File: src/rtl/dsp_link_pkg.sv
// Shared types and constants for the DV/EV word link towards the DSP fit chain.
package dsp_link_pkg;

  localparam int unsigned DW_DEF  = 32;
  localparam int unsigned EVCNT_W = 16;

  // Encodings are visible on state_out, so they are pinned explicitly.
  typedef enum logic [1:0] {
    StIdle = 2'd0,
    StSend = 2'd1,
    StGap  = 2'd2,
    StDrop = 2'd3
  } state_e;

endpackage

File: src/rtl/sync_fifo.sv
// Single-clock FIFO with show-ahead read data; push ignored when full, pop ignored when empty.
module sync_fifo #(
  parameter int unsigned Width = 33,
  parameter int unsigned Aw    = 4
) (
  input  logic             i_clk,
  input  logic             i_rst,
  input  logic             i_push,
  input  logic [Width-1:0] i_wdata,
  input  logic             i_pop,
  output logic [Width-1:0] o_rdata,
  output logic             o_full,
  output logic             o_empty
);

  localparam int unsigned  Depth   = 1 << Aw;
  localparam logic [Aw:0]  FullCnt = (Aw + 1)'(Depth);

  logic [Width-1:0] r_mem [Depth];
  logic [Aw-1:0]    r_wptr;
  logic [Aw-1:0]    r_rptr;
  logic [Aw:0]      r_cnt;
  logic             w_push;
  logic             w_pop;

  assign w_push  = i_push & ~o_full;
  assign w_pop   = i_pop & ~o_empty;
  assign o_full  = (r_cnt == FullCnt);
  assign o_empty = (r_cnt == '0);
  assign o_rdata = r_mem[r_rptr];

  // Pointer and occupancy bookkeeping.
  always_ff @(posedge i_clk or posedge i_rst) begin
    if (i_rst) begin
      r_wptr <= '0;
      r_rptr <= '0;
      r_cnt  <= '0;
    end else begin
      if (w_push) r_wptr <= r_wptr + 1'b1;
      if (w_pop)  r_rptr <= r_rptr + 1'b1;
      unique case ({w_push, w_pop})
        2'b10:   r_cnt <= r_cnt + 1'b1;
        2'b01:   r_cnt <= r_cnt - 1'b1;
        default: r_cnt <= r_cnt;
      endcase
    end
  end

  // Storage array; contents need no reset because the pointers define validity.
  always_ff @(posedge i_clk) begin
    if (w_push) r_mem[r_wptr] <= i_wdata;
  end

endmodule

File: src/rtl/dsp_event_sender.sv
// Replays buffered hit words to the DSP chain as DV/EV beats with a fixed idle gap per event.
module dsp_event_sender #(
  parameter int unsigned DW         = dsp_link_pkg::DW_DEF,
  parameter int unsigned FIFO_AW    = 4,
  parameter int unsigned MAX_WORDS  = 64,
  parameter int unsigned GAP_CYCLES = 2
) (
  input  logic                               CLOCK,
  input  logic                               RESET,
  input  logic [DW-1:0]                      IN_DATA,
  input  logic                               IN_VALID,
  input  logic                               IN_LAST,
  output logic                               IN_READY,
  output logic [DW-1:0]                      DATA_OUT,
  output logic                               DV,
  output logic                               EV,
  output logic [dsp_link_pkg::EVCNT_W-1:0]   EVCOUNT,
  output logic                               TRUNC,
  output logic [1:0]                         state_out
);

  import dsp_link_pkg::*;

  localparam int unsigned    WCW   = $clog2(MAX_WORDS + 1);
  localparam int unsigned    GW    = $clog2(GAP_CYCLES + 1);
  localparam logic [WCW-1:0] WMax  = WCW'(MAX_WORDS);
  localparam logic [GW-1:0]  GLast = GW'(GAP_CYCLES - 1);

  logic               w_full;
  logic               w_empty;
  logic               w_pop;
  logic [DW:0]        w_rd_data;
  logic               w_rd_last;
  logic [DW-1:0]      w_rd_word;
  logic [WCW-1:0]     w_wcnt_nxt;

  state_e             r_state;
  logic [WCW-1:0]     r_wcnt;
  logic [GW-1:0]      r_gap;
  logic [DW-1:0]      r_data;
  logic               r_dv;
  logic               r_ev;
  logic [EVCNT_W-1:0] r_evcount;
  logic               r_trunc;

  // Ready is forced low while reset is held so nothing is accepted into a flushing FIFO.
  assign IN_READY   = ~w_full & ~RESET;
  assign w_pop      = ~w_empty & (r_state != StGap);
  assign w_rd_last  = w_rd_data[DW];
  assign w_rd_word  = w_rd_data[DW-1:0];
  assign w_wcnt_nxt = (r_state == StIdle) ? WCW'(1) : r_wcnt + WCW'(1);

  sync_fifo #(
    .Width (DW + 1),
    .Aw    (FIFO_AW)
  ) u_fifo (
    .i_clk   (CLOCK),
    .i_rst   (RESET),
    .i_push  (IN_VALID & IN_READY),
    .i_wdata ({IN_LAST, IN_DATA}),
    .i_pop   (w_pop),
    .o_rdata (w_rd_data),
    .o_full  (w_full),
    .o_empty (w_empty)
  );

  // Event FSM with word/gap counters and all registered outputs.
  always_ff @(posedge CLOCK or posedge RESET) begin
    if (RESET) begin
      r_state   <= StIdle;
      r_wcnt    <= '0;
      r_gap     <= '0;
      r_data    <= '0;
      r_dv      <= 1'b0;
      r_ev      <= 1'b0;
      r_evcount <= '0;
      r_trunc   <= 1'b0;
    end else begin
      r_dv <= 1'b0;
      r_ev <= 1'b0;
      unique case (r_state)
        StIdle, StSend: begin
          // An empty FIFO in StSend is a bubble: the event stays open indefinitely.
          if (!w_empty) begin
            r_data <= w_rd_word;
            r_dv   <= 1'b1;
            r_wcnt <= w_wcnt_nxt;
            if (w_rd_last || (w_wcnt_nxt == WMax)) begin
              r_ev      <= 1'b1;
              r_evcount <= r_evcount + 1'b1;
              r_gap     <= '0;
              if (w_rd_last) begin
                r_state <= StGap;
              end else begin
                r_trunc <= 1'b1;
                r_state <= StDrop;
              end
            end else begin
              r_state <= StSend;
            end
          end
        end
        StDrop: begin
          // Overlong event tail is discarded up to and including its last word.
          if (!w_empty && w_rd_last) begin
            r_gap   <= '0;
            r_state <= StGap;
          end
        end
        StGap: begin
          if (r_gap == GLast) r_state <= StIdle;
          else                r_gap   <= r_gap + 1'b1;
        end
        default: r_state <= StIdle;
      endcase
    end
  end

  assign DATA_OUT  = r_data;
  assign DV        = r_dv;
  assign EV        = r_ev;
  assign EVCOUNT   = r_evcount;
  assign TRUNC     = r_trunc;
  assign state_out = r_state;

endmodule

File: config.mk
export PLATFORM = asap7
export DESIGN_NAME = dsp_event_sender
export DESIGN_NICKNAME = d
export VERILOG_FILES = /design/src/rtl/dsp_link_pkg.sv /design/src/rtl/sync_fifo.sv /design/src/rtl/dsp_event_sender.sv
export SDC_FILE = /design/constraint.sdc
export NUM_CORES = 1
export LEC_CHECK = 0
export BUFFER_PORTS_ARGS = -buffer_cell BUFx2_ASAP7_75t_R
export CORE_MARGIN = 1
export CORE_UTILIZATION = 62
export CORNER = BC
export DETAILED_ROUTE_END_ITERATION = 10
export PLACE_DENSITY = 0.9
export SLEW_MARGIN = 20
export SYNTH_ARGS = -nofsm -noshare
export SYNTH_HDL_FRONTEND = slang
export SYNTH_SLANG_ARGS = --single-unit
File: constraint.sdc
# times in ps, capacitances in fF
create_clock -name CLOCK -period 290 [get_ports CLOCK]
set_input_delay 14.5 -clock CLOCK [delete_from_list [all_inputs] [get_ports CLOCK]]
set_output_delay 14.5 -clock CLOCK [all_outputs]
set_load 5 [all_outputs]
# Word level (Yosys, flattened, before mapping)
# Memories as Yosys holds them, arrays and structs flattened.
# Index checks and enable logic that the tools add are counted.
[word_totals]
ram_bits = 528
ff_bits = 75
inputBits = 36
output_inout_bits = 54
word_cells = 74
mem_count = 1
[classes]
reduce_logical = 12
bitwise_logic = 9
eq_ne = 14
addsub = 7
mux = 20
[mem_list]
columns = ["name", "words", "width", "rd", "rd_ports_with_merged_regs", "write_ports", "line", "text"]
rows = [
  ["u_fifo.r_mem", 16, 33, 1, 0, 1, "sync_fifo.sv:19", "logic [Width-1:0] r_mem [Depth];"],
]
[ops]
columns = ["cell", "n"]
rows = [
  ["$add 16x1->16 const B", 1],
  ["$mux 2", 8],
  ["$ne 2x2->1 const B", 6],
  ["$pmux 2 s3", 2],
  ["$pmux 5 s2", 1],
  ["$add 4x1->4 const B", 2],
  ["$mux 1", 8],
  ["$reduce_and 4->1", 2],
  ["$add 7x1->7 const B", 1],
  ["$eq 7x7->1 const B", 1],
  ["$mux 7", 1],
  ["$eq 2x1->1 const B", 3],
  ["$eq 2x2->1 const B", 3],
  ["$reduce_and 3->1", 2],
  ["$add 5x1->5 const B", 1],
  ["$and 1x1->1", 5],
  ["$eq 5x5->1 const B", 1],
  ["$logic_not 5->1", 1],
  ["$sub 5x1->5 const B", 1],
  ["$not 1->1", 4],
  ["$add 2x1->2 const B", 1],
  ["$logic_not 2->1", 1],
  ["$reduce_and 2->1", 1],
  ["$reduce_bool 2->1", 1],
  ["other kinds (4)", 4],
]

# Longest topological paths before layout
# Gate-level depths: netlist of the first run.
[depth]
word_depth = 7
depth_mapped = 9
ltp_nobuf = 9

# Hierarchy
# From an unflattened synthesis of the first run, not the netlist that was laid out.
[hier_totals]
hier_cells = 3368
hier_area_um2 = 418.125
[by_module_without_submodules]
columns = ["module", "cells_per_inst", "n_inst", "seq_area_each_um2", "area_per_inst_um2"]
rows = [
  ["sync_fifo", 3090, 1, 158.893, 375.727],
  ["dsp_event_sender", 278, 1, 23.503, 42.399],
]

# Worst setup path after synthesis of the first run
# Ideal clock, no wire load.
[synth_path]
kind = "reg-to-reg"
from = "register u_fifo.r_cnt[2]"
to = "register u_fifo.r_cnt[3]"
path_buffers = 0
required_ps = 275.3
path_slack_ps = 23.7
period_less_slack_ps = 266.3
arrival_ps = 251.6
path_stages_with_launch = 10
setup_time_ps = 14.7
path_cell_list = "DFFASRHQNx1 AND4x2 AO211x2 AND3x1 FAx1 INVx1 FAx1 AND3x1 AO21x1 XNOR2x2"
[synth_via]
elab_chain_cells = 7
elab_cells_between_ends = 15
classes_between = "add/sub: 2; eq/ne: 3; mux: 1; bitwise: 7; reduce/logical: 2"
[synth_lines]
columns = ["item", "line", "text"]
rows = [
  ["start: declaration", "sync_fifo.sv:22", "logic [Aw:0] r_cnt;"],
  ["start signal: assignment", "sync_fifo.sv:42", "2'b10: r_cnt <= r_cnt + 1'b1;"],
  ["start signal: assignment", "sync_fifo.sv:43", "2'b01: r_cnt <= r_cnt - 1'b1;"],
  ["start signal: assignment", "sync_fifo.sv:44", "default: r_cnt <= r_cnt;"],
  ["$eq 5x5->1", "sync_fifo.sv:28", "assign o_full = (r_cnt == FullCnt);"],
  ["$not 1->1", "sync_fifo.sv:26, dsp_event_sender.sv:47", ""],
  ["$and 1x1->1", "dsp_event_sender.sv:47", "assign IN_READY = ~w_full & ~RESET;"],
  ["$and 1x1->1", "dsp_event_sender.sv:59", ".i_push (IN_VALID & IN_READY),"],
  ["$and 1x1->1", "sync_fifo.sv:26", "assign w_push = i_push & ~o_full;"],
  ["$eq 2x1->1 or $eq 2x2->1 (tied branches)", "sync_fifo.sv:41", "unique case ({w_push, w_pop})"],
  ["$pmux 5 s2 or $reduce_bool 2->1 (tied branches)", "--", ""],
]
# Parallel ways exist; a longest one is shown, timed or not.
# A chain may end at the register's enable or synchronous reset.

# Final worst setup path of the first run
[layout_path]
from = "register u_fifo.r_rptr[0]"
to = "register r_data[3] (netlist: DATA_OUT[3])"
[layout_via]
elab_chain_cells = 1
[layout_lines]
columns = ["item", "line", "text"]
rows = [
  ["start: declaration", "sync_fifo.sv:21", "logic [Aw-1:0] r_rptr;"],
  ["start signal: assignment", "sync_fifo.sv:40", "if (w_pop) r_rptr <= r_rptr + 1'b1;"],
  ["$mem_v2 16x33", "--", ""],
  ["end signal: assignment", "dsp_event_sender.sv:85", "r_data <= w_rd_word;"],
  ["end: declaration", "dsp_event_sender.sv:40", "logic [DW-1:0] r_data;"],
]
# Every way passes these cells.

==> results_tabular.tex, run 1 <==
\begin{tabular}{lr}
\hline
Metric & Value \\
\hline
\multicolumn{2}{l}{\textbf{CTS}} \\
\quad Root buf cell & BUFx8 \\
\quad Worst-path clk slew & about 21 ps \\
\quad Clock Sink Count & 603 \\
\quad H-tree level count & 1 \\
\quad TritonCTS clock tree & built \\
\quad Setup fix buffers added after clock tree synthesis & 0 \\
\quad Number of buffers created by CTS & 29 \\
\quad Maximum root-to-sink buffer count & 3 \\
\quad Clock latency on the worst-skew pair & a little under 80 ps \\
\multicolumn{2}{l}{\textbf{Route}} \\
\quad Avg Vias per Cell & around 7.5 \\
\quad Count of antenna-violating nets left after detailed routing & 0 \\
\quad Via count & between 20000 and 30000 \\
\quad Avg WL per Cell & $\sim$2.2 µm \\
\quad Total wire length after detailed routing & between 7000 and 8000 µm \\
\quad Number of violations reported at the end of detailed-routing iteration 0 & about 700 \\
\quad First-pass iteration count of the detailed router & 6 \\
\quad \# DRC & 0 \\
\multicolumn{2}{l}{\textbf{Synthesis}} \\
\quad Leading cell types by count after synthesis & NOR2x1, DFFHQNx1, AO21x1 \\
\quad Gate Count Post-Synth & 3201 \\
\quad Adder and majority cell fraction of the synthesized area & less than 1\% \\
\quad Top-count cell post-synth & NOR2x1 \\
\quad Top cells by area in the synthesized netlist & DFFHQNx1, NOR2x1, AO21x1 \\
\quad Xor-xnor portion of the synthesized cell area & 1.05\% \\
\quad Cell area after synthesis & about 410 µm² \\
\quad Share of async-settable or async-resettable flops after synthesis & between 10 and 15\% \\
\quad Area share of the leading cell type in the synthesized netlist & between 30 and 40\% \\
\quad Combinational family with the most area after synthesis & simple AND/OR/NAND/NOR gates \\
\quad Share of synthesized cell area in and, or, nand and nor gates & 23.3\% \\
\quad Sequential fraction of the synthesis area & 44.3\% \\
\quad Count of state elements after synthesis & approximately 600 \\
\quad Compound-Gate Fraction of Synth Area & 21.4\% \\
\quad Main flop type after synthesis & DFFHQNx1 \\
\quad Number of warnings issued by yosys & 1 \\
\quad Number of distinct standard cells referenced by the synthesized netlist & 39 \\
\quad Synth Area per Inst & 0.129 µm² \\
\quad Biggest area consumer among synthesized cells & DFFHQNx1 \\
\multicolumn{2}{l}{\textbf{Power}} \\
\quad Static Leak & between 200 and 300 nW \\
\quad Max VDD drop & $\sim$15 mV \\
\quad Total Power Consumption & between 15 and 20 mW \\
\quad Power density relative to cell area & between 40000 and 50000 nW/µm² \\
\multicolumn{2}{l}{\textbf{STA}} \\
\quad Worst Skew & 10.5 ps \\
\quad Final worst path period need & about 300 ps \\
\quad Final-report setup violation count & 7 \\
\quad Slew Limit Headroom & between 30\% and 40\% \\
\quad Final worst setup slack & -10.9 ps \\
\quad Transition time of the tightest slew-check pin & 216 ps \\
\quad Number of max-slew violations in the final report & 0 \\
\quad Fmax & roughly 3.3 GHz \\
\quad Setup repair after global routing missed its margin & false \\
\quad Worst hold slack & around 1.5 ps \\
\quad Setup Total Neg Slack & -64.5 ps \\
\quad Hold violation count in the final report & 0 \\
\quad Part of the cycle the worst path needs & 104\% \\
\multicolumn{2}{l}{\textbf{Job}} \\
\quad Number of maximum-capacitance constraint violations & 0 \\
\multicolumn{2}{l}{\textbf{Setup path}} \\
\quad Cell breakdown of the critical path & BUFx6f -> BUFx24 -> NAND2x1 -> OA211x2 -> OR3x1 -> AND3x1 -> OR3x1 -> OA21x2 \\
\quad Reg2reg end & DATA\_OUT[3] \\
\quad Critical Path End Type & register \\
\quad Delay of the slowest cell on the worst path & around 50 ps \\
\quad Internal reg-to-reg setup slack & -11 ps \\
\quad Cell repeated most along the worst path & OR3x1 \\
\quad Worst EP arrival & 366 ps \\
\quad Largest fanout on the critical path & $\sim$110 \\
\quad Crit path launch type & register \\
\quad Setup Crit Path Kind & register to register \\
\quad Worst path slowest cell & DFFASRHQNx1 \\
\quad Reg-to-reg startpoint & u\_fifo.r\_rptr[0] \\
\quad Data required time of the critical path & 355 ps \\
\quad FF-to-FF path depth & 8 \\
\multicolumn{2}{l}{\textbf{Floorplanning}} \\
\quad Row count & 95 \\
\quad DIE HEIGHT & 27.8 µm \\
\quad Core Region & $\sim$660 µm² \\
\quad DIE AREA & 770 µm² \\
\quad Initial Utilization & 62.4\% \\
\quad Ports placed on the boundary & 90 \\
\quad Die boundary width & roughly 28 µm \\
\multicolumn{2}{l}{\textbf{Place}} \\
\quad Count of port buffers added during placement & a little under 90 \\
\quad Inst Count DP & approximately 3400 \\
\quad Post-placement cell area & 414 µm² \\
\quad Worst setup timing slack at the placement stage & around 13 ps \\
\quad HPWL reported at the end of detailed placement & between 4000 and 5000 µm \\
\quad Final Wtd Congestion & around 0.56 \\
\multicolumn{2}{l}{\textbf{Run status}} \\
\quad Violated checks & setup timing \\
\quad Status & finished with violations \\
\multicolumn{2}{l}{\textbf{Min path}} \\
\quad Worst Hold Endpoint & u\_fifo.r\_mem[6][8] \\
\quad Class of the tightest hold or removal check & primary input to register \\
\quad Startpoint of the most critical hold path & IN\_DATA[8] \\
\quad Worst hold path stage count & 5 \\
\multicolumn{2}{l}{\textbf{Cells and area}} \\
\quad Final standard cell count with taps included and fillers excluded & 3622 \\
\quad Nets & approximately 3400 \\
\quad Post-Layout Inst Area & 438 µm² \\
\quad Ant. Diodes & 0 \\
\quad Fill cell total of the finished layout & 3108 \\
\quad Proportion of layout cells with a drive suffix above 1 & a little over a quarter \\
\quad Final Util & 66.4\% \\
\quad Area added between synthesis and finish & 6.49\% \\
\multicolumn{2}{l}{\textbf{GRT}} \\
\quad Total routing usage reported by global routing & approximately an eighth \\
\quad Global route total overflow & 0 \\
\quad First-pass GRT wire length & about 12000 µm \\
\quad Vias in the first global route & 24100 \\
\quad Maximum number of pins on one net before global-route repair & roughly 110 \\
\hline
\end{tabular}
## worst max path at each step
stage	endpoint	cells after the start	slack (ps)	start
after floorplan	u_fifo.r_cnt[3]	9	24	u_fifo.r_cnt[2]
after global placement	u_fifo.r_cnt[3]	9	17	u_fifo.r_cnt[3]
after detailed placement	u_fifo.r_cnt[3]	9	13	u_fifo.r_cnt[3]
after CTS	u_fifo.r_cnt[3]	9	11	u_fifo.r_cnt[3]
after global routing	u_fifo.r_mem[3][4]	8	0.2	u_fifo.r_cnt[3]
final	DATA_OUT[3]	8	-11	u_fifo.r_rptr[0]
## cells by family after synthesis
| kind of cell | Yosys count |
|---|---|
| xor+xnor | 27 |
| compound gates | 874 |
| fa+ha+maj | 2 |
| simple gates | 1088 |
| other cells | 1 |
| buf+inv | 606 |
| flops | 603 |
## layer usage
layer	GRT usage (%)	up-vias	wire length, µm
M1	-	10700	-
M2	30.3	14600	2880
M3	25.4	1755	3930
M4	2.18	138	1040
M5	1.54	2	140
M6	0	0	0
M7	0	-	0
## repair_timing
action,in CTS,in global routing
resized for setup,0,1
endpoints found under the setup margin,0,10
hold buffers,154,0
endpoints found under the hold margin,570,0
## sequential cells by signal, indices dropped and copies added, names as in the netlist
signal / count
TRUNC: 1
u_fifo.r_mem: 528
EV: 1
EVCOUNT: 16
u_fifo.r_wptr: 4
DATA_OUT: 32
u_fifo.r_rptr: 4
state_out: 2
DV: 1
r_wcnt: 7
u_fifo.r_cnt: 5
r_gap: 2
## layout by cell type, fill, tap and decap left out, drive strengths merged
cell type and instances:
FA 2, OAI22 2, BUF 365, AO21 542, AO32 1, OR2 5, DFFASRHQN 75, XOR2 1
OA211 274, DFFHQN 528, OA21 40, AND3 82, NOR2 540, AO22 2, OR4 3, AO221 2
AND5 2, OR5 3, OR3 165, NAND2 265, AOI22 1, AND4 3, AOI211 2, INV 350
AOI21 3, TIEHI 75, NOR3 1, XNOR2 26, OAI21 3, AO211 2, AND2 19
## report_power, final
group	total (mW)	internal (mW)	switching (mW)	leakage (nW)
registers	7.26	5.99	1.27	86.2
logic	8.12	4.53	3.58	162
clock network	2.31	1.19	1.11	12.6
total	17.7	11.7	5.97	261
## worst max-delay path: cells and delay by family, from the launching register on
kind / cells / cell delay (ps)
buf+inv: 2 / 48
flops: 1 / 50
simple gates: 4 / 79
compound gates: 2 / 41
## final cells by class
cell class              count  area [µm²]  share of cell area (%)
tie cells                  75        3.28                   0.749
flip-flops and latches    603         182                    41.6
repair buffers            323        28.5                    6.51
inverters                 338        14.8                    3.38
clock buffers              42        11.9                    2.71
multi-input cells        1991         189                    43.2
well taps                 238        6.94                    1.58
clock inverters            12        1.05                   0.240
Note: power is estimated with default switching activity, not from simulation.
==> inputs of run 2 (changes only) <==
- RECOVER_POWER: not set -> 50
==> results_tabular.tex, run 2 (synthesized netlist as in run 1, its figures left out) <==
\begin{tabular}{lr}
\hline
Metric & Value \\
\hline
\multicolumn{2}{l}{\textbf{Floorplanning}} \\
\quad DIE AREA & 770 µm² (unchanged) \\
\quad Ports placed on the boundary & 90 (unchanged) \\
\quad Core Region & 659 µm² (unchanged) \\
\quad DIE HEIGHT & 27.8 µm (unchanged) \\
\quad Die boundary width & 27.8 µm (unchanged) \\
\quad Row count & 95 (unchanged) \\
\quad Initial Utilization & 62.4\% (unchanged) \\
\multicolumn{2}{l}{\textbf{Route}} \\
\quad \# DRC & 0 (unchanged) \\
\quad Avg Vias per Cell & 7.51 (about the same) \\
\quad Number of violations reported at the end of detailed-routing iteration 0 & 667 (-4.9\%) \\
\quad Sum of M3 wire segment lengths after detailed routing & 3930 µm (+0.15\%) \\
\quad Total wire length after detailed routing & 7980 µm (about the same) \\
\quad Detailed-routing wirelength on M2 & 2890 µm (+0.49\%) \\
\quad M4 wire length & 1020 µm (-1.3\%) \\
\quad Via count & 27200 (-0.088\%) \\
\quad Count of antenna-violating nets left after detailed routing & 0 (unchanged) \\
\quad First-pass iteration count of the detailed router & 4 (-2) \\
\quad Avg WL per Cell & 2.20 µm (about the same) \\
\multicolumn{2}{l}{\textbf{STA}} \\
\quad Slew Limit Headroom & 19.0\% (-13 points) \\
\quad Final-report setup violation count & 9 (+2) \\
\quad Hold violation count in the final report & 0 (unchanged) \\
\quad Final worst setup slack & -31.0 ps (-20.1 ps) \\
\quad Number of max-slew violations in the final report & 0 (unchanged) \\
\quad Setup Total Neg Slack & -181 ps (-117 ps) \\
\quad Worst hold slack & 3.57 ps (+2.03 ps) \\
\quad Fmax & 3.12 GHz (-6.3\%) \\
\quad Final worst path period need & 321 ps (+20.1 ps) \\
\quad Part of the cycle the worst path needs & 111\% (+6.9 points) \\
\quad Worst Skew & 10.4 ps (-0.141 ps) \\
\quad Transition time of the tightest slew-check pin & 259 ps (+42.8 ps) \\
\quad Setup repair after global routing missed its margin & false \\
\multicolumn{2}{l}{\textbf{Cells and area}} \\
\quad Register bank with the most flops & u\_fifo.r\_mem \\
\quad Most frequent cells in the layout & NOR2x1, DFFHQNx1, AO21x1 \\
\quad Final Util & 66.2\% (-0.23 points) \\
\quad Post-Layout Inst Area & 437 µm² (-0.35\%) \\
\quad Nets & 3399 (unchanged) \\
\quad Most common library cell in the layout ignoring fill and taps & NOR2x1 \\
\quad Flip-flop count of the largest register after layout & 528 (unchanged) \\
\quad Area added between synthesis and finish & 6.12\% \\
\quad Proportion of layout cells with a drive suffix above 1 & 26.5\% (-0.24 points) \\
\quad Ant. Diodes & 0 (unchanged) \\
\multicolumn{2}{l}{\textbf{CTS}} \\
\quad H-tree level count & 1 (unchanged) \\
\quad Root buf cell & BUFx8 \\
\quad Worst-path clk slew & 18 ps (-3 ps) \\
\quad Clock Sink Count & 603 (unchanged) \\
\quad Setup fix buffers added after clock tree synthesis & 0 (unchanged) \\
\quad Number of buffers created by CTS & 29 (unchanged) \\
\quad Clock latency on the worst-skew pair & 78 ps (about the same) \\
\quad Maximum root-to-sink buffer count & 3 (unchanged) \\
\quad TritonCTS clock tree & built \\
\multicolumn{2}{l}{\textbf{Place}} \\
\quad Count of port buffers added during placement & 89 (unchanged) \\
\quad HPWL reported at the end of detailed placement & 4870 µm (unchanged) \\
\quad Worst setup timing slack at the placement stage & 12.7 ps (unchanged) \\
\quad Post-placement cell area & 414 µm² (unchanged) \\
\quad Final Wtd Congestion & 0.565 (unchanged) \\
\multicolumn{2}{l}{\textbf{Min path}} \\
\quad Class of the tightest hold or removal check & primary input to register \\
\quad Startpoint of the most critical hold path & IN\_DATA[8] \\
\multicolumn{2}{l}{\textbf{Setup path}} \\
\quad Cell repeated most along the worst path & OR3x1 \\
\quad Worst path slowest cell & DFFASRHQNx1 \\
\quad Critical Path End Type & register \\
\quad Reg-to-reg startpoint & u\_fifo.r\_rptr[0] \\
\quad Crit path launch type & register \\
\quad Delay of the slowest cell on the worst path & 49 ps (about the same) \\
\quad Largest fanout on the critical path & 111 (unchanged) \\
\quad Cell breakdown of the critical path & BUFx6f -> BUFx24 -> NAND2x1 -> OA211x2 -> OR3x1 -> AND3x1 -> OR3x1 -> OA21x2 \\
\quad Worst EP arrival & 384 ps (+18 ps) \\
\quad Worst Setup SP & u\_fifo.r\_rptr[0] \\
\quad Data required time of the critical path & 353 ps (-2 ps) \\
\quad Setup Crit Path Kind & register to register \\
\multicolumn{2}{l}{\textbf{GRT}} \\
\quad First-pass GRT wire length & 12400 µm (unchanged) \\
\quad Total routing usage reported by global routing & 12.2\% (unchanged) \\
\quad Vias in the first global route & 24100 (unchanged) \\
\quad Global route total overflow & 0 (unchanged) \\
\quad Maximum number of pins on one net before global-route repair & 112 (unchanged) \\
\multicolumn{2}{l}{\textbf{Power}} \\
\quad Max VDD drop & 15.4 mV (-0.48\%) \\
\quad Static Leak & 259 nW (-0.83\%) \\
\quad Power density relative to cell area & 40500 nW/µm² (+0.26\%) \\
\multicolumn{2}{l}{\textbf{Run status}} \\
\quad Violated checks & setup timing \\
\quad Status & finished with violations \\
\multicolumn{2}{l}{\textbf{Job}} \\
\quad Number of maximum-capacitance constraint violations & 0 (unchanged) \\
\hline
\end{tabular}
run 2: cell types whose count changed in the layout (fill, tap and decap cells not counted):
| cell | delta |
|---|---|
| AND3x1 | +5 |
| AND3x2 | -5 |
| AND5x1 | +2 |
| AND5x2 | -2 |
| BUFx2 | +23 |
| BUFx3 | -10 |
| BUFx6f | -13 |
| INVx1 | +1 |
| INVx2 | -1 |
run 2: where the power goes:
group          leakage [nW]  total (mW)  switching, mW  internal [mW]
logic                   160        8.10           3.58           4.52
clock network          12.6        2.31           1.11           1.19
registers              86.2        7.26           1.27           5.99
total                   259        17.7           5.96           11.7
run 2: per-layer routing:
layer / global-route usage [%] / share of wire, %
M2: 30.3 / 36
M3: 25.4 / 49
M4: 2.18 / 13
M5: 1.54 / 1.6
M6: 0 / 0
M7: 0 / 0
run 2: cell type report:
| class | instances | area [µm²] |
|---|---|---|
| Clock buffer | 42 | 11.9 |
| Multi-Input combinational cell | 1991 | 189 |
| Clock inverter | 12 | 1.05 |
| Fill cell | 3138 | 223 |
| Tap cell | 238 | 6.94 |
| Sequential cell | 603 | 182 |
| Inverter | 338 | 14.8 |
| Tie cell | 75 | 3.28 |
| Timing Repair Buffer | 323 | 27.4 |
run 2: worst paths after layout:
kind | cells after the start | slack [ps] | to
worst min register to register | 1 | 38 | TRUNC
worst min-delay path | 5 | 4 | u_fifo.r_mem[6][8]
worst max register to register | 8 | -31 | DATA_OUT[16]
worst max-delay path | 8 | -31 | DATA_OUT[16]
min in group asynchronous | 7 | 21 | DATA_OUT[29]
max in group asynchronous | 8 | 183 | EVCOUNT[15]
run 2: per-stage QoR:
step	power (mW)	cells
floorplan	14.4	3275
global placement	15.1	3414
detailed placement	15.2	3414
CTS	17.6	3622
global route	18.1	3622
finish	17.7	3622
run 2: timing repair:
item,4_1_cts,5_1_grt
setup endpoints to repair,0,10
endpoints found under the hold margin,570,0
resized for setup,0,1
hold buffers,154,0
run 2: critical path, delay by kind of cell (launching register included):
family,cells,cell delay [ps]
AOI/OAI and AO/OA,2,41
buffers and inverters,2,47
DFF,1,49
and+or+nand+nor,4,85
==> inputs of run 3 (changes only) <==
--- a/config.mk
+++ b/config.mk
@@ -6,10 +6,11 @@
 export NUM_CORES = 1
 export LEC_CHECK = 0
+export ABC_AREA = 1
 export BUFFER_PORTS_ARGS = -buffer_cell BUFx2_ASAP7_75t_R
 export CORE_MARGIN = 1
-export CORE_UTILIZATION = 62
+export CORE_UTILIZATION = 63
 export CORNER = BC
 export DETAILED_ROUTE_END_ITERATION = 10
-export PLACE_DENSITY = 0.9
+export PLACE_DENSITY = 0.91
 export RECOVER_POWER = 50
 export SLEW_MARGIN = 20
==> constraint.sdc (replaced) <==
# times in ps, capacitances in fF
create_clock -name CLOCK -period 290 [get_ports CLOCK]
set_input_delay 43.5 -clock CLOCK [delete_from_list [all_inputs] [get_ports CLOCK]]
set_output_delay 43.5 -clock CLOCK [all_outputs]
set_load 5 [all_outputs]
==> results_tabular.tex, run 3 <==
\begin{tabular}{lr}
\hline
Metric & Value \\
\hline
\multicolumn{2}{l}{\textbf{GRT}} \\
\quad First-pass GRT wire length & 14200 µm (+15\%) \\
\quad Maximum number of pins on one net before global-route repair & 76 (-32\%) \\
\quad Vias in the first global route & 26800 (+11\%) \\
\quad Total routing usage reported by global routing & 13.6\% (+1.4 points) \\
\quad Global route total overflow & 0 (unchanged) \\
\multicolumn{2}{l}{\textbf{Route}} \\
\quad Number of violations reported at the end of detailed-routing iteration 0 & 646 (-3.1\%) \\
\quad M4 wire length & 1440 µm (+41\%) \\
\quad Total wire length after detailed routing & 9180 µm (+15\%) \\
\quad Sum of M3 wire segment lengths after detailed routing & 4590 µm (+17\%) \\
\quad Via count & 29600 (+8.7\%) \\
\quad First-pass iteration count of the detailed router & 4 (unchanged) \\
\quad Avg WL per Cell & 2.43 µm (+10\%) \\
\quad Detailed-routing wirelength on M2 & 3040 µm (+5.3\%) \\
\quad Count of antenna-violating nets left after detailed routing & 0 (unchanged) \\
\quad Avg Vias per Cell & 7.82 (+4.1\%) \\
\quad \# DRC & 0 (unchanged) \\
\multicolumn{2}{l}{\textbf{Setup path}} \\
\quad Reg-to-reg startpoint & u\_fifo.r\_rptr[0] \\
\quad Largest fanout on the critical path & 67 (-40\%) \\
\quad Worst Setup SP & u\_fifo.r\_rptr[0] \\
\quad Setup Crit Path Kind & register to register \\
\quad Data required time of the critical path & 351 ps (-2 ps) \\
\quad Critical Path End Type & register \\
\quad Crit path launch type & register \\
\quad Worst EP arrival & 358 ps (-26 ps) \\
\multicolumn{2}{l}{\textbf{Cells and area}} \\
\quad Most common library cell in the layout ignoring fill and taps & NOR2x1 \\
\quad Final standard cell count with taps included and fillers excluded & 3780 (+4.4\%) \\
\quad Ant. Diodes & 0 (unchanged) \\
\quad Most frequent cells in the layout & NOR2x1, DFFHQNx1, AOI21x1 \\
\quad Proportion of layout cells with a drive suffix above 1 & 18.2\% (-8.2 points) \\
\quad Register bank with the most flops & u\_fifo.r\_mem \\
\quad Area added between synthesis and finish & 5.32\% \\
\quad Nets & 3551 (+4.5\%) \\
\quad Flip-flop count of the largest register after layout & 528 (unchanged) \\
\multicolumn{2}{l}{\textbf{Job}} \\
\quad Number of maximum-capacitance constraint violations & 0 (unchanged) \\
\multicolumn{2}{l}{\textbf{Synthesis}} \\
\quad Top-count cell post-synth & NOR2x1 \\
\quad Number of warnings issued by yosys & 1 (unchanged) \\
\quad Cell area after synthesis & 441 µm² (+7.2\%) \\
\quad Sequential fraction of the synthesis area & 41.3\% (-3.0 points) \\
\quad Share of async-settable or async-resettable flops after synthesis & 12.4\% (unchanged) \\
\quad Count of state elements after synthesis & 603 (unchanged) \\
\quad Number of distinct standard cells referenced by the synthesized netlist & 31 (-21\%) \\
\quad Leading cell types by count after synthesis & NOR2x1, DFFHQNx1, AOI21x1 \\
\quad Gate Count Post-Synth & 3469 (+8.4\%) \\
\quad Main flop type after synthesis & DFFHQNx1 \\
\quad Area share of the leading cell type in the synthesized netlist & 34.9\% (-2.5 points) \\
\quad Top cells by area in the synthesized netlist & DFFHQNx1, NOR2x1, AOI21x1 \\
\quad Synth Area per Inst & 0.127 µm² (-1.0\%) \\
\quad Biggest area consumer among synthesized cells & DFFHQNx1 \\
\multicolumn{2}{l}{\textbf{Floorplanning}} \\
\quad Die boundary width & 28.5 µm (+2.5\%) \\
\quad DIE HEIGHT & 28.5 µm (+2.5\%) \\
\quad Core Region & 692 µm² (+4.9\%) \\
\quad Initial Utilization & 63.8\% (+1.4 points) \\
\quad DIE AREA & 810 µm² (+5.1\%) \\
\quad Ports placed on the boundary & 90 (unchanged) \\
\quad Row count & 97 (+2.1\%) \\
\multicolumn{2}{l}{\textbf{Run status}} \\
\quad Violated checks & setup timing \\
\quad Status & finished with violations \\
\multicolumn{2}{l}{\textbf{STA}} \\
\quad Final worst setup slack & -6.23 ps (+24.8 ps) \\
\quad Fmax & 3.38 GHz (+8.4\%) \\
\quad Transition time of the tightest slew-check pin & 275 ps (+16.1 ps) \\
\quad Final worst path period need & 296 ps (-24.8 ps) \\
\quad Number of max-slew violations in the final report & 0 (unchanged) \\
\quad Worst Skew & 9.72 ps (-0.628 ps) \\
\quad Hold violation count in the final report & 0 (unchanged) \\
\quad Part of the cycle the worst path needs & 102\% (-8.5 points) \\
\quad Setup repair after global routing missed its margin & false \\
\quad Final-report setup violation count & 1 (-8) \\
\quad Slew Limit Headroom & 14.0\% (-5.0 points) \\
\multicolumn{2}{l}{\textbf{CTS}} \\
\quad Clock Sink Count & 603 (unchanged) \\
\quad Maximum root-to-sink buffer count & 3 (unchanged) \\
\quad Number of buffers created by CTS & 30 (+3.4\%) \\
\quad Worst-path clk slew & 16 ps (-2 ps) \\
\quad Root buf cell & BUFx8 \\
\quad TritonCTS clock tree & built \\
\quad Clock latency on the worst-skew pair & 80 ps (about the same) \\
\quad H-tree level count & 1 (unchanged) \\
\multicolumn{2}{l}{\textbf{Min path}} \\
\quad Startpoint of the most critical hold path & IN\_DATA[19] \\
\quad Class of the tightest hold or removal check & primary input to register \\
\multicolumn{2}{l}{\textbf{Place}} \\
\quad Count of port buffers added during placement & 89 (unchanged) \\
\quad HPWL reported at the end of detailed placement & 5930 µm (+22\%) \\
\quad Worst setup timing slack at the placement stage & 0.545 ps (-12.2 ps) \\
\quad Inst Count DP & 3683 (+7.9\%) \\
\quad Final Wtd Congestion & 0.576 (+2.0\%) \\
\multicolumn{2}{l}{\textbf{Power}} \\
\quad Static Leak & 254 nW (-1.8\%) \\
\quad Max VDD drop & 17.1 mV (+11\%) \\
\quad Power density relative to cell area & 37500 nW/µm² (-7.4\%) \\
\hline
\end{tabular}
run 3: worst paths after layout:
kind                                             end  slack [ps]  depth (start not counted)
worst max-delay path                    DATA_OUT[31]          -6                          8
worst min-delay path            u_fifo.r_mem[10][19]           4                          3
worst max register to register          DATA_OUT[31]          -6                          8
worst min register to register  u_fifo.r_mem[12][23]          36                          1
max in group asynchronous               DATA_OUT[14]         174                          4
min in group asynchronous               DATA_OUT[17]          56                          4
run 3: what timing repair did:
item	CTS	global route
setup buffers	2	6
endpoints found under the setup margin	1	13
hold endpoints to repair	331	0
cloned	0	0
pin swaps	1	2
hold buffers	33	0
gates resized for setup	0	1
run 3: kinds of logic after synthesis:
family	count (synthesis)	share of synthesized area (%)
compound gates	1178	29.0
flops	603	41.3
fa+ha+maj	2	0.0925
other cells	1	0.00991
buf+inv	677	8.94
xor+xnor	23	0.836
simple gates	985	19.8
run 3: through the flow:
| step | hold slack, ps | util (%) | total power [mW] | setup TNS [ps] | cell area, µm² |
|---|---|---|---|---|---|
| after floorplan | 34.4 | - | 14.1 | -4.31 | 445 |
| after global placement | 35.1 | 65.0 | 15.0 | 0 | 450 |
| after detailed placement | 35.5 | 65.0 | 15.1 | 0 | 450 |
| after CTS | 0.230 | 67.3 | 17.4 | 0 | 466 |
| after global routing | 0.371 | 67.2 | 17.9 | 0 | 465 |
| final | 3.62 | 67.2 | 17.4 | -6.23 | 465 |
run 3: layout make-up:
| cell class | count | area [µm²] |
|---|---|---|
| Inverter | 363 | 16.1 |
| Timing Repair Buffer | 252 | 22.3 |
| Multi-Input combinational cell | 2188 | 220 |
| Sequential cell | 603 | 182 |
| Fill cell | 3360 | 227 |
| Tie cell | 75 | 3.28 |
| Clock buffer | 45 | 11.8 |
| Tap cell | 243 | 7.09 |
| Clock inverter | 11 | 1.52 |
run 3: per-layer routing:
metal	track usage, %	up-vias	part of all wire (%)
M7	0	-	0
M6	0	0	0
M5	1.17	2	1.2
M4	3.14	146	16
M3	28.8	2190	50
M2	32.7	16100	33
M1	-	11100	-
run 3: critical path, cell delays in order (launching register included):
cell and delay (ps):
DFFASRHQNx1 51, BUFx6f 27, BUFx6f 30, AO21x1 36, AO21x1 17, OA21x2 13
OA21x2 14, AOI21x1 13, OA21x2 20
run 3: power breakdown:
| part | switching, mW | leakage (nW) | internal (mW) |
|---|---|---|---|
| combinational | 4.64 | 156 | 3.69 |
| sequential | 0.925 | 85.8 | 5.85 |
| clock | 1.14 | 12.6 | 1.18 |
| total | 6.70 | 254 | 10.7 |
